==> src/rtl/frame_fetch_engine_pkg.sv <==
// Shared definitions for the frame fetch engine.
//   - DDR command encodings used on the address FIFO
//   - Frame-buffer address field widths and the frame_sel position in the base
//   - Burst length in 128-bit beats
//   - FSM state encoding
//   - fb_addr(): packs {pad, frame_sel, y, xb, pad} into a 31-bit DDR address
package frame_fetch_engine_pkg;

  localparam logic [2:0] CMD_WRITE = 3'b000;
  localparam logic [2:0] CMD_READ  = 3'b001;

  localparam int ADDR_W        = 31;
  localparam int DATA_W        = 128;
  localparam int TOP_PAD_W     = 6;
  localparam int FRAME_SEL_W   = 6;
  localparam int Y_W           = 10;
  localparam int XB_W          = 7;
  localparam int LOW_PAD_W     = 2;
  // frame_sel is taken from FE_frame_base[27:22]
  localparam int FRAME_SEL_LSB = 22;

  localparam int BEATS_PER_BURST = 2;

  typedef enum logic [1:0] {
    ST_IDLE  = 2'd0,
    ST_FETCH = 2'd1,
    ST_DRAIN = 2'd2
  } fe_state_t;

  function automatic logic [ADDR_W-1:0] fb_addr(
    input logic [FRAME_SEL_W-1:0] frame_sel,
    input logic [Y_W-1:0]         y,
    input logic [XB_W-1:0]        xb
  );
    return {{TOP_PAD_W{1'b0}}, frame_sel, y, xb, {LOW_PAD_W{1'b0}}};
  endfunction

endpackage

==> src/rtl/frame_fetch_engine_if.sv <==
// Bus bundle for the frame fetch engine.
//   FE_*   : control (start pulse, frame base, ready, done pulse)
//   af_*   : DDR address/command FIFO write side
//   rdf_*  : DDR read-data FIFO read side (show-ahead head word)
//   pix_*  : downstream pixel FIFO write side
// master = the engine, slave = the surrounding system / memory controller.
interface frame_fetch_engine_if;
  import frame_fetch_engine_pkg::*;

  logic                FE_start;
  logic [31:0]         FE_frame_base;
  logic                FE_ready;
  logic                FE_done;

  logic                af_full;
  logic [ADDR_W-1:0]   af_addr_din;
  logic [2:0]          af_cmd_din;
  logic                af_wr_en;

  logic                rdf_valid;
  logic [DATA_W-1:0]   rdf_dout;
  logic                rdf_rd_en;

  logic                pix_full;
  logic [DATA_W-1:0]   pix_dout;
  logic                pix_wr_en;

  modport master (
    input  FE_start, FE_frame_base, af_full, rdf_valid, rdf_dout, pix_full,
    output FE_ready, FE_done, af_addr_din, af_cmd_din, af_wr_en,
           rdf_rd_en, pix_dout, pix_wr_en
  );

  modport slave (
    output FE_start, FE_frame_base, af_full, rdf_valid, rdf_dout, pix_full,
    input  FE_ready, FE_done, af_addr_din, af_cmd_din, af_wr_en,
           rdf_rd_en, pix_dout, pix_wr_en
  );

endinterface

==> src/rtl/frame_fetch_engine_fetch_credit_counter.sv <==
// fetch_credit_counter: tracks read bursts issued but not fully returned.
//   clk, rst  : clock, synchronous active-high reset
//   clear     : restart tracking at the start of a frame
//   issue     : a read command was accepted this cycle
//   pop       : a read-data beat was consumed this cycle
//   credit_ok : another command may be issued (outstanding < MAX_OUTSTANDING)
// Credit is purely registered: a burst that completes this cycle frees its
// slot only from the next cycle on.
module fetch_credit_counter
  import frame_fetch_engine_pkg::*;
#(
  parameter int MAX_OUTSTANDING = 4
) (
  input  logic clk,
  input  logic rst,
  input  logic clear,
  input  logic issue,
  input  logic pop,
  output logic credit_ok
);

  logic [3:0] outstanding_reg;
  logic       beat_reg;
  logic       burst_done;

  // The last beat of a burst retires one outstanding command
  assign burst_done = pop && (beat_reg == 1'(BEATS_PER_BURST - 1));
  assign credit_ok  = (outstanding_reg < 4'(MAX_OUTSTANDING));

  always_ff @(posedge clk) begin
    if (rst || clear) begin
      outstanding_reg <= '0;
      beat_reg        <= 1'b0;
    end else begin
      beat_reg <= beat_reg ^ pop;
      case ({issue, burst_done})
        2'b10:   outstanding_reg <= outstanding_reg + 4'd1;
        2'b01:   outstanding_reg <= outstanding_reg - 4'd1;
        default: outstanding_reg <= outstanding_reg;
      endcase
    end
  end

endmodule

==> src/rtl/frame_fetch_engine.sv <==
// frame_fetch_engine: walks one frame buffer in raster order, issuing DDR
// read commands (one per 8 pixels, 2 beats each), and forwards the returned
// 128-bit words unchanged to the pixel FIFO.
//   clk, rst : clock, synchronous active-high reset
//   bus      : frame_fetch_engine_if.master (FE_*, af_*, rdf_*, pix_*)
// Parameters: H_PIXELS (multiple of 8), V_LINES (<= 1024),
//             MAX_OUTSTANDING (1..15) bursts in flight.
// Build option FE_CONTINUOUS_EN: after each frame the engine re-latches
// FE_frame_base and immediately fetches the next frame; only rst stops it.
module frame_fetch_engine
  import frame_fetch_engine_pkg::*;
#(
  parameter int H_PIXELS        = 800,
  parameter int V_LINES         = 600,
  parameter int MAX_OUTSTANDING = 4
) (
  input logic                  clk,
  input logic                  rst,
  frame_fetch_engine_if.master bus
);

  localparam int WORDS  = V_LINES * H_PIXELS / 4;
  localparam int WCNT_W = (WORDS > 1) ? $clog2(WORDS) : 1;
  localparam logic [XB_W-1:0]   XB_LAST   = XB_W'(H_PIXELS / 8 - 1);
  localparam logic [Y_W-1:0]    Y_LAST    = Y_W'(V_LINES - 1);
  localparam logic [WCNT_W-1:0] WORD_LAST = WCNT_W'(WORDS - 1);

  fe_state_t               state_reg;
  logic [FRAME_SEL_W-1:0]  frame_sel_reg;
  logic [Y_W-1:0]          y_reg;
  logic [XB_W-1:0]         xb_reg;
  logic [WCNT_W-1:0]       word_cnt_reg;
  logic                    ready_reg;

  logic start_acc;
  logic relaunch;
  logic credit_ok;
  logic issue;
  logic pop;
  logic last_pop;

  assign start_acc = (state_reg == ST_IDLE) && bus.FE_start;
  assign issue     = (state_reg == ST_FETCH) && !bus.af_full && credit_ok;
  assign pop       = bus.rdf_valid && !bus.pix_full && (state_reg != ST_IDLE);
  // Every command precedes its data, so the final word can only arrive in DRAIN
  assign last_pop  = pop && (state_reg == ST_DRAIN) && (word_cnt_reg == WORD_LAST);

`ifdef FE_CONTINUOUS_EN
  assign relaunch = last_pop;
`else
  assign relaunch = 1'b0;
`endif

  fetch_credit_counter #(
    .MAX_OUTSTANDING(MAX_OUTSTANDING)
  ) u_credit (
    .clk      (clk),
    .rst      (rst),
    .clear    (start_acc || relaunch),
    .issue    (issue),
    .pop      (pop),
    .credit_ok(credit_ok)
  );

  assign bus.af_addr_din = fb_addr(frame_sel_reg, y_reg, xb_reg);
  assign bus.af_cmd_din  = CMD_READ;
  assign bus.af_wr_en    = issue;
  assign bus.rdf_rd_en   = pop;
  assign bus.pix_wr_en   = pop;
  assign bus.pix_dout    = bus.rdf_dout;
  assign bus.FE_ready    = ready_reg;
  assign bus.FE_done     = last_pop;

  always_ff @(posedge clk) begin
    if (rst) begin
      state_reg     <= ST_IDLE;
      frame_sel_reg <= '0;
      y_reg         <= '0;
      xb_reg        <= '0;
      word_cnt_reg  <= '0;
      ready_reg     <= 1'b1;
    end else begin
      // Returned words are counted in any active state
      if (pop) begin
        word_cnt_reg <= last_pop ? '0 : word_cnt_reg + 1'b1;
      end

      case (state_reg)
        ST_IDLE: begin
          if (bus.FE_start) begin
            state_reg     <= ST_FETCH;
            frame_sel_reg <= bus.FE_frame_base[FRAME_SEL_LSB +: FRAME_SEL_W];
            y_reg         <= '0;
            xb_reg        <= '0;
            word_cnt_reg  <= '0;
            ready_reg     <= 1'b0;
          end
        end

        ST_FETCH: begin
          if (issue) begin
            if (xb_reg == XB_LAST) begin
              xb_reg <= '0;
              if (y_reg == Y_LAST) begin
                // Position wraps to the frame origin for any later restart
                y_reg     <= '0;
                state_reg <= ST_DRAIN;
              end else begin
                y_reg <= y_reg + 1'b1;
              end
            end else begin
              xb_reg <= xb_reg + 1'b1;
            end
          end
        end

        ST_DRAIN: begin
          if (last_pop) begin
`ifdef FE_CONTINUOUS_EN
            // Next frame starts now; a new base takes effect at this boundary
            state_reg     <= ST_FETCH;
            frame_sel_reg <= bus.FE_frame_base[FRAME_SEL_LSB +: FRAME_SEL_W];
            ready_reg     <= 1'b0;
`else
            state_reg <= ST_IDLE;
            ready_reg <= 1'b1;
`endif
          end
        end

        default: begin
          state_reg <= ST_IDLE;
          ready_reg <= 1'b1;
        end
      endcase
    end
  end

endmodule
==> src/flat_wrapper.sv <==
// flat-port wrapper written by rule: the top's interface ports become plain ports
module frame_fetch_engine_flat import frame_fetch_engine_pkg::*;
#(
  parameter int H_PIXELS        = 800,
  parameter int V_LINES         = 600,
  parameter int MAX_OUTSTANDING = 4
)
  (clk, rst, bus_FE_start, bus_FE_frame_base, bus_af_full, bus_rdf_valid, bus_rdf_dout, bus_pix_full, bus_FE_ready, bus_FE_done, bus_af_addr_din, bus_af_cmd_din, bus_af_wr_en, bus_rdf_rd_en, bus_pix_dout, bus_pix_wr_en);
  frame_fetch_engine_if bus_i ();
  input logic clk;
  input logic rst;
  input wire logic [$bits(bus_i.FE_start)-1:0] bus_FE_start;
  input wire logic [$bits(bus_i.FE_frame_base)-1:0] bus_FE_frame_base;
  input wire logic [$bits(bus_i.af_full)-1:0] bus_af_full;
  input wire logic [$bits(bus_i.rdf_valid)-1:0] bus_rdf_valid;
  input wire logic [$bits(bus_i.rdf_dout)-1:0] bus_rdf_dout;
  input wire logic [$bits(bus_i.pix_full)-1:0] bus_pix_full;
  output wire logic [$bits(bus_i.FE_ready)-1:0] bus_FE_ready;
  output wire logic [$bits(bus_i.FE_done)-1:0] bus_FE_done;
  output wire logic [$bits(bus_i.af_addr_din)-1:0] bus_af_addr_din;
  output wire logic [$bits(bus_i.af_cmd_din)-1:0] bus_af_cmd_din;
  output wire logic [$bits(bus_i.af_wr_en)-1:0] bus_af_wr_en;
  output wire logic [$bits(bus_i.rdf_rd_en)-1:0] bus_rdf_rd_en;
  output wire logic [$bits(bus_i.pix_dout)-1:0] bus_pix_dout;
  output wire logic [$bits(bus_i.pix_wr_en)-1:0] bus_pix_wr_en;
  assign bus_i.FE_start = bus_FE_start;
  assign bus_i.FE_frame_base = bus_FE_frame_base;
  assign bus_i.af_full = bus_af_full;
  assign bus_i.rdf_valid = bus_rdf_valid;
  assign bus_i.rdf_dout = bus_rdf_dout;
  assign bus_i.pix_full = bus_pix_full;
  assign bus_FE_ready = bus_i.FE_ready;
  assign bus_FE_done = bus_i.FE_done;
  assign bus_af_addr_din = bus_i.af_addr_din;
  assign bus_af_cmd_din = bus_i.af_cmd_din;
  assign bus_af_wr_en = bus_i.af_wr_en;
  assign bus_rdf_rd_en = bus_i.rdf_rd_en;
  assign bus_pix_dout = bus_i.pix_dout;
  assign bus_pix_wr_en = bus_i.pix_wr_en;
  frame_fetch_engine #(.H_PIXELS(H_PIXELS), .V_LINES(V_LINES), .MAX_OUTSTANDING(MAX_OUTSTANDING)) u_core (.clk(clk), .rst(rst), .bus(bus_i));
endmodule
==> config.mk <==
export PLATFORM = ihp-sg13g2
export DESIGN_NAME = frame_fetch_engine_flat
export DESIGN_NICKNAME = d
export VERILOG_FILES = /design/src/rtl/frame_fetch_engine_pkg.sv /design/src/rtl/frame_fetch_engine_if.sv /design/src/rtl/frame_fetch_engine_fetch_credit_counter.sv /design/src/rtl/frame_fetch_engine.sv /design/src/flat_wrapper.sv
export SDC_FILE = /design/constraint.sdc
export NUM_CORES = 1
export LEC_CHECK = 0
export ABC_AREA = 1
export BUFFER_PORTS_ARGS = -buffer_cell sg13g2_buf_2
export CAP_MARGIN = 5
export CORE_MARGIN = 20
export CORE_UTILIZATION = 39
export CTS_CLUSTER_SIZE = 7
export DETAILED_ROUTE_END_ITERATION = 6
export PLACE_DENSITY = 0.82
export SYNTH_ARGS = -nofsm -noshare
export SYNTH_HDL_FRONTEND = slang
export SYNTH_HIERARCHICAL = 1
export SYNTH_SLANG_ARGS = --single-unit
==> constraint.sdc <==
create_clock -name clk -period 2.3 [get_ports clk]
set_clock_uncertainty 0.15 [all_clocks]
set_input_delay 0.345 -clock clk [delete_from_list [all_inputs] [get_ports clk]]
set_output_delay 0.345 -clock clk [all_outputs]
set_load 0.01 [all_outputs]
# Yosys cells after proc, flatten, opt, wreduce, memory -nomap -nowiden
# Index checks and enable logic that the tools add are counted.
# classes
magnitude_cmp,1
n_mux,23
div,0
n_bitwise,2
n_mul,0
n_reduce_logical,20
n_addsub,5
shifts,0
n_eq_ne,12
# op_table
op,count
$mux 17,4
$mux 10,4
$mux 7,3
$pmux 10 s2,1
$add 17x1->17 const B,1
$eq 17x17->1 const B,1
$pmux 7 s2,1
$add 10x1->10 const B,1
$eq 10x10->1 const B,1
$mux 2,5
$logic_and 1x1->1,8
$ne 2x2->1 const B,4
$pmux 4 s2,1
$add 7x1->7 const B,1
$eq 7x7->1 const B,1
$pmux 2 s3,1
$reduce_and 3->1,2
$reduce_bool 2->1,3
$reduce_and 5->1,1
$add 4x1->4 const B,1
$eq 2x1->1 const B,2
$eq 2x2->1 const B,2
$lt 4x3->1 const B,1
$reduce_and 4->1,1
10 further kinds,12
# totals
romBits,0
mem_count,0
latch_bits,0
reg_bits,48
ramBits,0
inputBits,166

# Depth between registers and ports, before layout
# logic_depth
ltp_word,9
mapped_depth,13
depth_no_buf,13

# Hierarchy
# Netlist, hierarchy kept.
# by_module_without_submodules
mod,area_each_um2,cells_each,n_inst,seq_area_each_um2
frame_fetch_engine,4864.4,398,1,2106.5
fetch_credit_counter,618.7,48,1,244.9

# Worst setup path before layout
# Ideal clock, no wire load.
# synth_timing
kind,input port to flip-flop
startpoint,in bus_pix_full
endpoint,reg u_core.word_cnt_reg[16]
slack_ps,335
cell_stages,12
arrival_time_ps,1695
path_buffers,0
setup_time_ps,119
path_cell_list,inv_2 -> nand2_2 -> nor2_2 -> nand4_1 -> nor3_2 -> nand4_1 -> nor3_2 -> nand4_1 -> nor3_2 -> nand2_2 -> nand2b_2 -> nor2b_2
# synth_between
elab_chain_cells,9
# synth_rtl
element,line_no,rtl
"start, declared",flat_wrapper.sv:17,input wire logic [$bits(bus_i.pix_full)-1:0] bus_pix_full;
$logic_not 1->1 (*),frame_fetch_engine.sv:44,assign pop = bus.rdf_valid && !bus.pix_full && (state_reg != ST_IDLE);
$logic_and 1x1->1 (*) (2 in series),frame_fetch_engine.sv:44,
via bus_pix_wr_en,flat_wrapper.sv:25,output wire logic [$bits(bus_i.pix_wr_en)-1:0] bus_pix_wr_en;
$logic_and 1x1->1 (2 in series),frame_fetch_engine.sv:46,assign last_pop = pop && (state_reg == ST_DRAIN) && (word_cnt_reg == WORD_LAST);
$mux 17,frame_fetch_engine.sv:85,word_cnt_reg <= last_pop ? '0 : word_cnt_reg + 1'b1;
$mux 17 (*),frame_fetch_engine.sv:84,if (pop) begin
$mux 17,frame_fetch_engine.sv:90,if (bus.FE_start) begin
$mux 17 (*),frame_fetch_engine.sv:88,case (state_reg)
"end signal, assigned",frame_fetch_engine.sv:85,
"end, declared",frame_fetch_engine.sv:32,logic [WCNT_W-1:0] word_cnt_reg;
# Mark *: on every way through the listed nets, which the timed path passes. The rest lies on a longest branch.
# A chain may end at the register's enable or synchronous reset.

# Worst setup path after layout
# layout_timing
startpoint,reg u_core.state_reg[0]
endpoint,reg u_core.word_cnt_reg[16]
# layout_between
elab_chain_cells,8
# layout_rtl
element,line_no,rtl
"start, declared",frame_fetch_engine.sv:28,fe_state_t state_reg;
"start signal, assigned",frame_fetch_engine.sv:76,state_reg <= ST_IDLE;
"start signal, assigned",frame_fetch_engine.sv:91,state_reg <= ST_FETCH;
"start signal, assigned",frame_fetch_engine.sv:107,state_reg <= ST_DRAIN;
$reduce_bool 2->1,frame_fetch_engine.sv:44,
$logic_and 1x1->1,frame_fetch_engine.sv:44,
$logic_and 1x1->1 (2 in series),frame_fetch_engine.sv:46,
$mux 17,frame_fetch_engine.sv:85,
$mux 17,frame_fetch_engine.sv:84,
$mux 17,frame_fetch_engine.sv:90,
$mux 17 (*),frame_fetch_engine.sv:88,
# Every way passes the cells marked *; elsewhere a longest branch is shown, timed or not.

==> out/metrics.csv <==
stage;metric;value;unit
sta;setup_violations;0;
route;wl;9030;um
setup_path;crit_fanout;5;
route;route.metal3.wl;3760;um
placed_design;gp_congestion;0.498;
setup_path;cp-end-kind;flop;
die;pin_count;333;
die;core;13400;sq um
global_route;grt_overflow;0;
layout;n_antenna_cell;0;
die;die_w;159;um
cts;cts_tree;built;
layout;drive_gt1_frac;0.161;
sta;worstMarginPinSlew;0.271;ns
cts;numClockSinks;48;
sta;timing.fmax;507;MHz
synthesis;synth.area.top_cells;dfrbpq_1 43%, buf_1 19%, nor2_1 6.2%;
layout;fin_cells;416;
layout;n_fill_cell;855;
setup_path;critPathLaunch;u_core/state_reg[0];
layout;fin_nets;584;
route;drc_errors;0;
route;drtPass1Iterations;4;
cts;cts-root-buf;buf_4;
layout;largest_reg_flops;17;
route;vias_per_cell;5.65;
setup_path;max_stage_delay;0.24;ns
route;drtIter0Drc;154;
synthesis;netlist-cell-type-count;28;
sta;fin_hold_ws;0.138;ns
die;row_count;30;
route;ant_nets;0;
job;cap_violations;0;
synthesis;synth-warning-count;5;
global_route;gr-usage-all-layers;0.0488;
cts;cts_setup_buffers;0;
cts;cts.clk_slew.worst_paths;0.04;ns
sta;drv_fanout;0;
min_path;hp-start;u_core/frame_sel_reg[2];
setup_path;crit_family;simple AND/OR/NAND/NOR gates;
route;via_count;2351;
setup_path;critPathKind;reg2reg;
setup_path;worstReg2RegStart;u_core/state_reg[0];
synthesis;synth.avg_cell_area;12.3;sq um
route;wl_metal4;468;um
status;status;completed;
placed_design;port_buffers;39;
sta;rsz0062_at_grt;no;
cts;htree_num_levels;3;
synthesis;synth_top_area_frac;0.429;
cts;clockBufferDepth;2;
min_path;hold_class;reg2reg;
synthesis;synth_area;5480;sq um
sta;hold_viol_final;0;
layout;syn2layout_area_growth;-1.49;%
synthesis;netlist.top_cell.by_area;dfrbpq_1;
route;wl_per_cell;21.7;um
global_route;grt_pass1_vias;2325;
sta;min_period;1.97;ns
global_route;grt_max_degree;9;
die;start_util;0.409;
setup_path;required;2.26;ns
setup_path;start_kind;flop;
cts;cts_buffers;9;
cts;post_cts_resized;0;
cts;hold_buffers;0;
setup_path;crit_chain;nor2_2 > nor2_2 > nand4_1 > nor3_2 > nand4_1 > nor3_2 > nand4_1 > nor3_2 > nand2_2 > nand2b_2 > nor2b_2;
power;power_density;289;nW/um^2
global_route;grt_antenna_before_repair;0;
cts;clk_latency;0.22;ns
die;nWellTaps;0;
synthesis;seq_area_frac_synth;0.429;
synthesis;postSynthCellCount;446;
layout;final_util;0.403;
die;die_h;159;um
placed_design;dp.final_hpwl;7320;um
sta;fin_crit_sh;0.857;
placed_design;dp.cells;407;
synthesis;synth-seq-cells;48;
setup_path;crit_slowest_cell;dfrbpq_1;
setup_path;crit_arrival;1.93;ns
route;wl_metal2;4790;um
global_route;grt_pass1_wl;14200;um
sta;tns;0;ns
power;max-vdd-ir-drop;2.30;mV
sta;drv_slew;0;
power;p_leak;515;nW
sta;relSlewSlack;0.892;
setup_path;crit_buf_inv;0;
die;die_area;25100;sq um
[worst paths after layout]
| path | endpoint | depth (start not counted) | slack, ns |
|---|---|---|---|
| worst max-delay path | u_core/word_cnt_reg[16] | 11 | 0.33 |
| worst min-delay path | u_core/frame_sel_reg[2] | 2 | 0.14 |
| worst max register to register | u_core/word_cnt_reg[16] | 11 | 0.33 |
| worst min register to register | u_core/frame_sel_reg[2] | 2 | 0.14 |
[synth_stat cells, drive strengths merged]
cell type and n:
buf 142, inv 56, nor2 49, dfrbpq 48, nand2 39, nor3 35, a21oi 20, o21ai 13
nand4 10, nand3 8, nor4 6, nor2b 5, nand2b 4, a221oi 2, tiehi 2, xnor2 2
a21o 1, a22oi 1, and3 1, nand3b 1, tielo 1
[layout make-up]
class                           count  area [sq um]  share of cell area
Multi-Input combinational cell    197          1770               0.327
Tie cell                           59           428              0.0793
Sequential cell                    48          2350               0.435
Inverter                           56           312              0.0578
Timing Repair Buffer               47           412              0.0763
Clock buffer                        9           131              0.0242
[cells by family after synthesis]
group	share of synthesized area
compound gates	0.0642
xor+xnor	0.00529
buf+inv	0.245
flops	0.429
other cells	0.00397
simple gates	0.253
[worst min-delay path: cells and delay by family, from the launching register on]
kind | cells | cell delay (ns)
flip-flops | 1 | 0.18
AO/OA/AOI/OAI | 1 | 0.05
buffers and inverters | 1 | 0.03
[stage by stage]
stage	area (sq um)	worst slack, ns	total power (W)
finish	5400	0.329	0.00156
global route	5400	0.0986	0.00161
CTS	5400	0.301	0.00157
detailed placement	5270	0.180	0.00126
global placement	5270	0.257	0.00125
floorplan	5890	0.335	0.00130
[metal layers]
| layer | up-vias | track usage | part of all wire |
|---|---|---|---|
| Metal5 | - | 0 | 0 |
| Metal3 | 96 | 0.0711 | 0.42 |
| Metal2 | 1060 | 0.124 | 0.53 |
| Metal1 | 1195 | - | - |
| Metal4 | 0 | 0.00750 | 0.052 |
[where the power goes]
part / internal, W / total, W / switching (W)
Clock: 0.000144 / 0.000319 / 0.000174
Combinational: 0.0000287 / 0.0000919 / 0.0000632
Sequential: 0.00114 / 0.00115 / 0.00000747
[layout by cell type (no fill, tap or decap), types with 6 or more instances in the layout]
master | netlist | layout
inv_1 | 54 | 54
tiehi | 2 | 49
dfrbpq_1 | 48 | 48
nor2_1 | 47 | 47
buf_2 | 0 | 39
nand2_1 | 32 | 32
nor3_1 | 32 | 32
a21oi_1 | 20 | 20
o21ai_1 | 13 | 13
nand4_1 | 10 | 10
tielo | 1 | 10
buf_4 | 0 | 9
buf_1 | 142 | 8
nand3_1 | 8 | 8
nand2_2 | 7 | 7
nor4_1 | 6 | 6
Power figures use the tool's default switching activity.
